## src/rtl/hazard_ctrl.sv

```systemverilog
// hazard_ctrl: pipeline hazard detector and flush controller.
// Tracks the destination register of every in-flight instruction past decode.
// It stalls decode on a read-after-write hazard and flushes decode on a taken
// branch. It also keeps saturating stall and flush counters.
// Optional build macro HAZARD_FORWARDING_EN switches the design to a
// forwarding policy. With the macro, only a load-use hazard stalls, and the
// fwd_sel_rs1/fwd_sel_rs2 bypass selects are added as outputs.
module hazard_ctrl #(
  parameter int STAGES     = 3,
  parameter int REG_ADDR_W = 5,
  parameter int CNT_W      = 16
) (
  input  logic                  clk,
  input  logic                  rst_n,
  input  logic                  id_valid,
  input  logic [REG_ADDR_W-1:0] id_rs1,
  input  logic [REG_ADDR_W-1:0] id_rs2,
  input  logic                  id_rs1_v,
  input  logic                  id_rs2_v,
  input  logic [REG_ADDR_W-1:0] id_rd,
  input  logic                  id_rd_we,
  input  logic                  id_is_load,
  input  logic                  br_taken,
  output logic                  stall_out,
  output logic                  flush_out,
  output logic [STAGES-1:0]     stage_valid,
  output logic [CNT_W-1:0]      stall_cycles,
  output logic [CNT_W-1:0]      flush_count
`ifdef HAZARD_FORWARDING_EN
  ,
  output logic [$clog2(STAGES+1)-1:0] fwd_sel_rs1,
  output logic [$clog2(STAGES+1)-1:0] fwd_sel_rs2
`endif
);

  localparam int FWD_W = $clog2(STAGES+1);

  typedef struct packed {
    logic                  valid;
    logic [REG_ADDR_W-1:0] rd;
    logic                  rd_we;
    logic                  is_load;
  } entry_t;

  // pipe[0] is EX; pipe[STAGES-1] is WB.
  entry_t            pipe [STAGES];
  logic [STAGES-1:0] rs1_hit;
  logic [STAGES-1:0] rs2_hit;
  logic              hazard;

  // Compare each decode source against every tracked destination register.
  always_comb begin
    // NOTE: every always_comb output gets a default first, so that no path leaves it unassigned and no latch is inferred.
    rs1_hit = '0;
    rs2_hit = '0;
    for (int k = 0; k < STAGES; k++) begin
      rs1_hit[k] = id_rs1_v && pipe[k].valid && pipe[k].rd_we &&
                   (pipe[k].rd == id_rs1) && (pipe[k].rd != '0);
      rs2_hit[k] = id_rs2_v && pipe[k].valid && pipe[k].rd_we &&
                   (pipe[k].rd == id_rs2) && (pipe[k].rd != '0);
    end
  end

  // Hazard policy. WB matches never stall because the register file bypasses them.
  always_comb begin
`ifdef HAZARD_FORWARDING_EN
    hazard = (rs1_hit[0] || rs2_hit[0]) && pipe[0].is_load;
`else
    hazard = (|rs1_hit[STAGES-2:0]) || (|rs2_hit[STAGES-2:0]);
`endif
  end

  // A branch overrides a stall. Both outputs stay quiet while reset is held.
  always_comb begin
    flush_out = rst_n && br_taken;
    stall_out = rst_n && id_valid && !br_taken && hazard;
  end

`ifdef HAZARD_FORWARDING_EN
  // Bypass select. The scan runs oldest to youngest, so the youngest match wins.
  always_comb begin
    fwd_sel_rs1 = '0;
    fwd_sel_rs2 = '0;
    for (int k = STAGES-1; k >= 0; k--) begin
      if (rs1_hit[k]) fwd_sel_rs1 = FWD_W'(k + 1);
      if (rs2_hit[k]) fwd_sel_rs2 = FWD_W'(k + 1);
    end
    if (stall_out) begin
      fwd_sel_rs1 = '0;
      fwd_sel_rs2 = '0;
    end
  end
`endif

  // Per-stage valid bits, exported for observation.
  always_comb begin
    stage_valid = '0;
    for (int k = 0; k < STAGES; k++) stage_valid[k] = pipe[k].valid;
  end

  // Advance the tracking pipe. A stall or flush inserts a bubble into EX.
  always_ff @(posedge clk or negedge rst_n) begin
    if (!rst_n) begin
      // NOTE: the tracking array is reset in full. A stale valid bit would raise a false hazard right after reset.
      for (int k = 0; k < STAGES; k++) pipe[k] <= '0;
    end else begin
      // NOTE: non-blocking assignments let every stage sample the old value of its neighbour, which is how the shift works.
      for (int k = STAGES-1; k > 0; k--) pipe[k] <= pipe[k-1];
      if (id_valid && !stall_out && !flush_out)
        pipe[0] <= '{valid: 1'b1, rd: id_rd, rd_we: id_rd_we, is_load: id_is_load};
      else
        pipe[0] <= '0;
    end
  end

  // Saturating performance counters.
  always_ff @(posedge clk or negedge rst_n) begin
    if (!rst_n) begin
      stall_cycles <= '0;
      flush_count  <= '0;
    end else begin
      if (stall_out && stall_cycles != '1) stall_cycles <= stall_cycles + 1'b1;
      if (flush_out && flush_count  != '1) flush_count  <= flush_count  + 1'b1;
    end
  end

endmodule

```

## config.mk

```make
export PLATFORM = asap7
export DESIGN_NAME = hazard_ctrl
export DESIGN_NICKNAME = d
export VERILOG_FILES = /design/src/rtl/hazard_ctrl.sv
export SDC_FILE = /design/constraint.sdc
export NUM_CORES = 1
export LEC_CHECK = 0
export BUFFER_PORTS_ARGS = -buffer_cell BUFx2_ASAP7_75t_R
export CAP_MARGIN = 30
export CELL_PAD_IN_SITES_DETAIL_PLACEMENT = 1
export CELL_PAD_IN_SITES_GLOBAL_PLACEMENT = 1
export CORE_MARGIN = 1
export CORE_UTILIZATION = 44
export CORNER = TC
export CTS_CLUSTER_SIZE = 8
export DETAILED_ROUTE_END_ITERATION = 6
export PLACE_DENSITY_LB_ADDON = 0.1
export SYNTH_ARGS = -nofsm -noshare
export SYNTH_HDL_FRONTEND = slang
export SYNTH_SLANG_ARGS = --single-unit
```

## constraint.sdc

```tcl
# times in ps, capacitances in fF
create_clock -name clk -period 960 [get_ports clk]
set_input_delay 48 -clock clk [delete_from_list [all_inputs] [get_ports clk]]
set_output_delay 48 -clock clk [all_outputs]
set_load 10 [all_outputs]
```

==> results.yml, run 1 <==
clock_tree:
  cts-root-buf: "BUFx2"
  clock_latency_ps: 56
  cts_made_buffers: 5
  clk_pin_slew_worst_paths_ps: 41
  postCtsSetupRepairBufs: 0
  cts_tree: "done"
  cts_max_level: 2
  clkSinkCount: 47
  cts_hold_buf: 0
  ctsResizeCount: 0
  cts.path.max_buffers: 2
pwr:
  ir_drop_uv: 879
  power_density_nw_per_um2: 3110
  p_leak_nw: 32.6
run_status:
  status: "finished, final reports clean"
synth:
  synth_cells: 231
  synth-seq-area-share_pct: 49.3
  syn-cell-area_um2: 36.1
  yosysTopAreaCell: "DFFASRHQNx1"
  synth.top_cell.area_share_pct: 49.3
  synthTopCellsByCount: "47 x DFFASRHQNx1, 47 x INVx1, 20 x XOR2x2, 15 x XNOR2x2, 14 x AND2x2"
  async_flop_share_pct: 100
  synth-main-ff-cell: "DFFASRHQNx1"
  synthTopCellsByArea: "DFFASRHQNx1 49%, XOR2x2 8.9%, XNOR2x2 6.7%"
  synth.distinct_cells: 28
  synth.avg_cell_area_um2: 0.156
  yosysWarnings: 1
  ys_ff_latch: 47
setup_path:
  crit_arrival_ps: 436
  r2r_slack_ps: 560
  critPathKind: "reg2reg"
  reg2reg_depth: 6
  worst-path-max-fanout: 14
  startpoint: "flush_count[1]"
  r2r_start: "flush_count[1]"
  end_kind: "flop"
  reg2reg_to: "flush_count[2]"
  timing.critical_path.from_type: "flop"
  critical_path.endpoint: "flush_count[2]"
  worstPathRequired_ps: 997
place:
  place.gp.congestion: 0.539
  dp_hpwl_um: 501
  numPortBuffers: 58
hold_path:
  hp-class: "in2reg"
sta:
  timing.final.crit_share_pct: 41.6
  period_needed_ps: 400
  finClkSkew_ps: 5.96
  slew_headroom_pct: 52.0
  finalHoldViolations: 0
  rsz0062_at_grt: "false"
  tightest_slew_ps: 154
  max_freq_mhz: 2500
  maxSlewViolCount: 0
  setup-tns-final_ps: 0
  setup_viol: 0
layout:
  fin_nets: 365
  layout-drive-gt1-share_pct: 39.9
  area_growth_pct: 24.4
  fin_util_pct: 56.0
  antennaDiodeCount: 0
route:
  wl_um: 630
  ant_nets: 0
  vias: 2347
  m4WireLength_um: 39
  post-route-drc-count: 0
  routedLengthm2_um: 242
  routedWlPerCell_um: 1.54
  first_pass_iters: 2
  wl_m3_um: 317
  drtIter0Drc: 42
  via_per_inst: 5.74
global_routing:
  grt_max_degree: 50
  first_global_vias: 2341
  overflow: 0
  grt_usage_pct: 6.51
  grt_pass1_wl_mm: 1.03
floorplan:
  design.core.area_um2: 80.4
  initial_core_util_pct: 45.0
  ios: 60
  die-area_um2: 122
  rows: 33
  die_h_um: 11.1
  die_x_um: 11.1
run:
  drv_cap: 0
-- per-layer routing --
metal / global-route usage [%] / vias up / part of all wire (%)
M1: - / 901 / -
M2: 13.4 / 1315 / 38
M3: 13.5 / 94 / 50
M4: 2.46 / 37 / 6.2
M5: 2.59 / 0 / 4.9
M6: 0 / 0 / 0
M7: 0 / - / 0
-- state kept, by name, indices dropped and copies added (netlist names) --
register	flops
stall_cycles	16
flush_count	16
pipe	12
stage_valid	3
-- layout by cell type (no fill, tap or decap), drive strengths merged --
| cell type | n |
|---|---|
| AOI21 | 4 |
| AND3 | 10 |
| XNOR2 | 19 |
| AND2 | 14 |
| BUF | 72 |
| OR3 | 14 |
| OAI22 | 1 |
| OR4 | 10 |
| DFFASRHQN | 47 |
| AND5 | 2 |
| OA22 | 1 |
| INV | 47 |
| AND4 | 6 |
| XOR2 | 20 |
| TIEHI | 47 |
| OR5 | 2 |
| AOI22 | 2 |
| OA21 | 2 |
| NAND2 | 3 |
| AO31 | 2 |
| NOR2 | 9 |
| OAI21 | 7 |
| NOR3 | 1 |
| OR2 | 1 |
-- through the flow --
stage,std cells,worst slack (ps),instance area [um2],hold slack (ps),total power [mW]
floorplan,277,599,38.2,26.8,0.101
global placement,396,563,43.9,54.2,0.112
detailed placement,396,560,43.9,55.7,0.112
CTS,404,556,44.6,2.18,0.141
global route,409,546,45.0,2.34,0.144
finish,409,560,45.0,5.67,0.140
-- worst min path at each step --
stage	slack, ps	startpoint	depth (start not counted)	end
floorplan	27	rst_n	0	flush_count[0]
global placement	54	pipe[17]	1	pipe[9]
detailed placement	56	pipe[17]	1	pipe[9]
CTS	2	id_rd[3]	2	pipe[21]
global route	2	id_rd[4]	2	pipe[22]
finish	6	id_rd[4]	2	pipe[22]
-- worst max-delay path, stage by stage, from the launching register on --
cell and delay, ps:
DFFASRHQNx1 84, OR4x2 57, OR4x2 54, OR4x2 60, OAI21x1 61, OR3x2 40, XNOR2x1 22
-- kinds of logic (layout without fill, tap and decap cells) --
group	after synthesis	in the layout	synth area share (%)
other cells	1	47	0.121
compound gates	19	19	7.02
buf+inv	53	119	7.10
xor+xnor	39	39	17.5
flops	47	47	49.3
simple gates	72	72	19.0
-- area by class of cell --
| type | count | area [um2] |
|---|---|---|
| fillers | 589 | 35.4 |
| inverters | 47 | 2.06 |
| clock buffers | 8 | 0.714 |
| multi-input cells | 130 | 15.7 |
| well taps | 66 | 1.92 |
| flip-flops and latches | 47 | 17.8 |
| tie cells | 47 | 2.06 |
| repair buffers | 64 | 4.68 |
-- report_power, final --
part | switching (mW) | internal, mW
Sequential | 0.00713 | 0.0527
Combinational | 0.0333 | 0.0176
Clock | 0.0173 | 0.0117
No activity file was read; power rests on OpenSTA's default activity.
==> run 2, diff against run 1 <==
Settings changed: CORE_UTILIZATION 44 to 40.
Clock period 960 ps to 320 ps, I/O delays scaled along.
==> run 2 against run 1 <==
The flow now finishes with violations (negative setup slack). Clock skew is 0.46 ps higher. Clock power rose to 3.1 times the previous value. Global-route usage increased by 0.10 points. Combinational power grew to 3.7 times the previous value. Design area increased by 7.7%. Non-clock buffer count rose by 35. First-iteration DRC count is 50% lower. Total power grew to 3.2 times the previous value. Die area up 8.2%. Routed wire length up 11%. Via count increased by 6.1%. Maximum frequency increased by 24%.
==> results.yml, run 2 (synthesized netlist as in run 1, its figures left out) <==
clock_tree:
  cts_max_level: 2
  clkSinkCount: 47
  clk_pin_slew_worst_paths_ps: 45
  cts.path.max_buffers: 2
  cts-root-buf: "BUFx2"
  clock_latency_ps: 58
  cts_made_buffers: 5
  cts_tree: "done"
sta:
  finClkSkew_ps: 6.42
  whs_ps: 3.84
  setup_viol: 2
  rsz0062_at_grt: "true"
  slew_headroom_pct: 56.7
  maxSlewViolCount: 0
  period_needed_ps: 324
  max_freq_mhz: 3090
  timing.final.crit_share_pct: 101
  setup_ws_ps: -3.54
  tightest_slew_ps: 139
  finalHoldViolations: 0
floorplan:
  design.core.area_um2: 86.8
  ios: 60
  initial_core_util_pct: 41.7
  die_h_um: 11.5
  die-area_um2: 132
  rows: 34
  die_x_um: 11.5
layout:
  reg_top3: "flush_count x16, stall_cycles x16, pipe x12"
  nFillCells: 642
  antennaDiodeCount: 0
  area_growth_pct: 33.9
  layout_commonest_cell: "BUFx2"
  stdcell_area_um2: 48.4
  final_cell_mix: "79 x BUFx2, 47 x DFFASRHQNx1, 47 x TIEHIx1, 46 x INVx1, 21 x BUFx3"
  fin_nets: 400
  layout-drive-gt1-share_pct: 46.3
setup_path:
  cpMaxStageDelayCell: "DFFASRHQNx1"
  timing.critical_path.from_type: "flop"
  cp_cell_sequence: "OR4x2, OR4x2, OR4x2, OAI21x1, BUFx6f, OR3x2, XNOR2x1"
  worst-path-max-fanout: 6
  slowest_delay_ps: 70
  crit_arrival_ps: 363
  worstPathRequired_ps: 360
  reg2reg_depth: 7
  reg2reg_to: "flush_count[5]"
  cp_common_cell: "OR4x2"
  critPathKind: "reg2reg"
  end_kind: "flop"
  r2r_start: "flush_count[1]"
  r2r_slack_ps: -4
global_routing:
  grt.m3_usage_pct: 13.0
  grt_pass1_wl_mm: 1.14
  grt_use_m2_pct: 14.5
  grt_max_degree: 48
  first_global_vias: 2530
  top_usage_layer: "M2"
  grt_util_m4_pct: 2.36
  overflow: 0
  grt_usage_pct: 6.61
place:
  dp_hpwl_um: 530
  numPortBuffers: 58
  place.gp.congestion: 0.544
  dpl_cell_area_um2: 45.5
route:
  drtIter0Drc: 21
  first_pass_iters: 3
  post-route-drc-count: 0
  via_per_inst: 5.58
  wl_um: 697
  routedWlPerCell_um: 1.56
  vias: 2489
  ant_nets: 0
run:
  drv_cap: 0
hold_path:
  hold_path.startpoint: "id_rd[3]"
  holdPathEnd: "pipe[21]"
  hold_depth: 4
  hp-class: "in2reg"
run_status:
  failed_checks: "negative setup slack"
  status: "finished with violations"
pwr:
  power_density_nw_per_um2: 9310
  ir_drop_uv: 2590
  p_leak_nw: 38.0
  p_total_mw: 0.451
[run 2: layout make-up]
class / instances / area [um2] / area share (%)
clock buffers: 6 / 0.569 / 1.17
clock inverters: 2 / 0.175 / 0.361
inverters: 47 / 2.07 / 4.28
multi-input cells: 130 / 16.0 / 33.0
flip-flops and latches: 47 / 17.8 / 36.8
well taps: 68 / 1.98 / 4.10
tie cells: 47 / 2.06 / 4.25
repair buffers: 99 / 7.79 / 16.1
[run 2: through the flow]
| stage | util [%] | cells | setup TNS [ps] | setup WS, ps |
|---|---|---|---|---|
| final | 55.8 | 446 | -6.70 | -3.54 |
| after global routing | 55.8 | 446 | -62.2 | -9.89 |
| after CTS | 55.1 | 442 | -9.09 | -4.13 |
| after detailed placement | 52.4 | 414 | -25.1 | -8.56 |
| after global placement | 52.4 | 414 | -2.46 | -1.27 |
| after floorplan | - | 277 | -325 | -38.0 |
[run 2: worst max-delay path by stage]
stage | start | end | slack (ps) | cells past startpoint
detailed placement | flush_count[0] | flush_count[5] | -9 | 7
global route | pipe[20] | stall_out | -10 | 6
finish | flush_count[1] | flush_count[5] | -4 | 7
floorplan | flush_count[0] | flush_count[10] | -38 | 7
global placement | flush_count[0] | flush_count[5] | -1 | 7
CTS | flush_count[1] | flush_count[5] | -4 | 7
[run 2: where the power goes]
part / internal (mW) / leakage, nW / switching [mW]
logic: 0.0737 / 28.9 / 0.115
clock network: 0.0322 / 0.853 / 0.0590
registers: 0.158 / 8.22 / 0.0128
[run 2: routing by layer]
metal  vias to the layer above  wire, um
M5                           0        37
M6                           0         0
M7                           -         0
M3                         106       334
M4                          35        48
M2                        1378       277
M1                         970         -
[run 2: critical path, delay by kind of cell (launching register included)]
family,cells,cell delay (ps)
compound gates,1,23
xor+xnor,1,21
buf+inv,1,25
flops,1,70
simple gates,4,166
[run 2: what timing repair did]
item	4_1_cts	5_1_grt
gates cloned	1	0
hold endpoints to repair	8	1
hold buffers	16	1
resized for setup	5	3
endpoints found under the setup margin	15	15
setup buffers	3	3
pin swaps	15	8
==> run 3, diff against run 2 <==
Settings changed: RECOVER_POWER from default to 50.
==> run 3 against run 2 <==
The flow still finishes with violations (negative setup slack). Maximum frequency did not move. Largest power group unchanged. Critical endpoint unchanged. Combinational power hardly changed. Clock power hardly changed. Sequential share of layout area about the same. Core utilization about the same.
==> results.yml, run 3 (synthesized netlist as in run 1, its figures left out) <==
run_status:
  status: "finished with violations"
  failed_checks: "negative setup slack"
clock_tree:
  cts-root-buf: "BUFx2"
  cts_max_level: 2
  clock_latency_ps: 58
  cts_tree: "done"
  cts_made_buffers: 5
  clkSinkCount: 47
  clk_pin_slew_worst_paths_ps: 45
  cts.path.max_buffers: 2
place:
  place.gp.congestion: 0.544
  placed_cells: 414
  dp_hpwl_um: 530
  numPortBuffers: 58
  post-place-ws_ps: -8.56
setup_path:
  crit_arrival_ps: 363
  critPathKind: "reg2reg"
  r2r_slack_ps: -4
  timing.critical_path.from_type: "flop"
  end_kind: "flop"
  worstPathRequired_ps: 360
  worst-path-max-fanout: 6
sta:
  finClkSkew_ps: 6.42
  period_needed_ps: 324
  setup_viol: 2
  tightest_slew_ps: 202
  slew_headroom_pct: 36.8
  max_freq_mhz: 3090
  timing.final.crit_share_pct: 101
  setup-tns-final_ps: -6.70
  setup_ws_ps: -3.54
  maxSlewViolCount: 0
  finalHoldViolations: 0
  rsz0062_at_grt: "true"
route:
  drtIter0Drc: 21
  via_per_inst: 5.58
  ant_nets: 0
  wl_m3_um: 334
  m4WireLength_um: 48
  routedLengthm2_um: 277
  vias: 2489
  routedWlPerCell_um: 1.56
  post-route-drc-count: 0
  first_pass_iters: 3
  wl_um: 697
layout:
  antennaDiodeCount: 0
  layout-drive-gt1-share_pct: 46.3
  fin_util_pct: 55.8
  reg_top3: "flush_count x16, stall_cycles x16, pipe x12"
  nFillCells: 641
  final_cell_mix: "80 x BUFx2, 47 x DFFASRHQNx1, 47 x TIEHIx1, 46 x INVx1"
  layout_commonest_cell: "BUFx2"
  fin_nets: 400
  final_cell_count_no_fill: 446
  area_growth_pct: 33.9
floorplan:
  die_h_um: 11.5
  rows: 34
  ios: 60
  die-area_um2: 132
  initial_core_util_pct: 41.7
  design.core.area_um2: 86.8
  die_x_um: 11.5
pwr:
  swShare_pct: 41.5
  pwr-share-clk_pct: 20.2
  p_seq_share_pct: 37.9
  p_leak_nw: 38.0
  ir_drop_uv: 2590
  p_comb_share_pct: 41.9
  power_switching_mw: 0.187
  power_density_nw_per_um2: 9310
  p_int_mw: 0.264
run:
  drv_cap: 0
global_routing:
  grt_max_degree: 48
  overflow: 0
  grt_pass1_wl_mm: 1.14
  first_global_vias: 2530
  grt_usage_pct: 6.61
hold_path:
  hp-class: "in2reg"
run 3: stage by stage:
| step | cell area (um2) | hold WS [ps] | total power [mW] |
|---|---|---|---|
| 4_1_cts | 47.8 | 1.36 | 0.451 |
| 5_1_grt | 48.4 | 0.940 | 0.465 |
| 6_report | 48.4 | 3.84 | 0.451 |
| 2_1_floorplan | 38.2 | -5.16 | 0.304 |
| 3_5_place_dp | 45.5 | 39.8 | 0.358 |
| 3_3_place_gp | 45.5 | 39.8 | 0.356 |
run 3: layout make-up:
type                       instances  area [um2]  area share (%)
clock buffer                       6       0.569            1.18
clock inverter                     2       0.175           0.362
inverter                          47        2.07            4.28
multi-input combinational        130        16.0            33.0
sequential                        47        17.8            36.8
tap                               68        1.98            4.10
tie                               47        2.06            4.25
timing repair buffer              99        7.77            16.1
run 3: critical path, cell delays in order (launching register included):
cell	delay, ps
DFFASRHQNx1	70
OR4x2	49
OR4x2	48
OR4x2	49
OAI21x1	23
BUFx6f	25
OR3x2	20
XNOR2x1	21
run 3: path summary, 6_finish.rpt:
| kind | from | end | cells after the start |
|---|---|---|---|
| setup / recovery | flush_count[1] | flush_count[5] | 7 |
| hold / removal | id_rd[3] | pipe[21] | 4 |
| setup reg to reg | flush_count[1] | flush_count[5] | 7 |
| hold reg to reg | pipe[17] | pipe[9] | 1 |
| max in group asynchronous | rst_n | stall_cycles[13] | 3 |
| min in group asynchronous | rst_n | stall_cycles[15] | 3 |
run 3: power groups by stage:
| stage | registers, mW | logic [mW] | clock network [mW] |
|---|---|---|---|
| after floorplan | 0.181 | 0.122 | 0 |
| after global placement | 0.176 | 0.181 | 0 |
| after detailed placement | 0.176 | 0.182 | 0 |
| after CTS | 0.171 | 0.187 | 0.0933 |
| after global routing | 0.172 | 0.196 | 0.0972 |
| final | 0.171 | 0.189 | 0.0912 |
run 3: timing repair:
action | in CTS | in global routing
setup buffers | 3 | 3
endpoints found under the setup margin | 15 | 15
endpoints found under the hold margin | 8 | 1
gates cloned | 1 | 0
pin swaps | 15 | 8
hold buffers | 16 | 1
resized for setup | 5 | 3
run 3: per-layer routing:
metal / vias to the layer above / global-route usage [%] / part of all wire, %
M1: 970 / - / -
M2: 1378 / 14.5 / 40
M3: 106 / 13.0 / 48
M4: 35 / 2.36 / 6.9
M5: 0 / 2.75 / 5.3
M6: 0 / 0 / 0
M7: - / 0 / 0
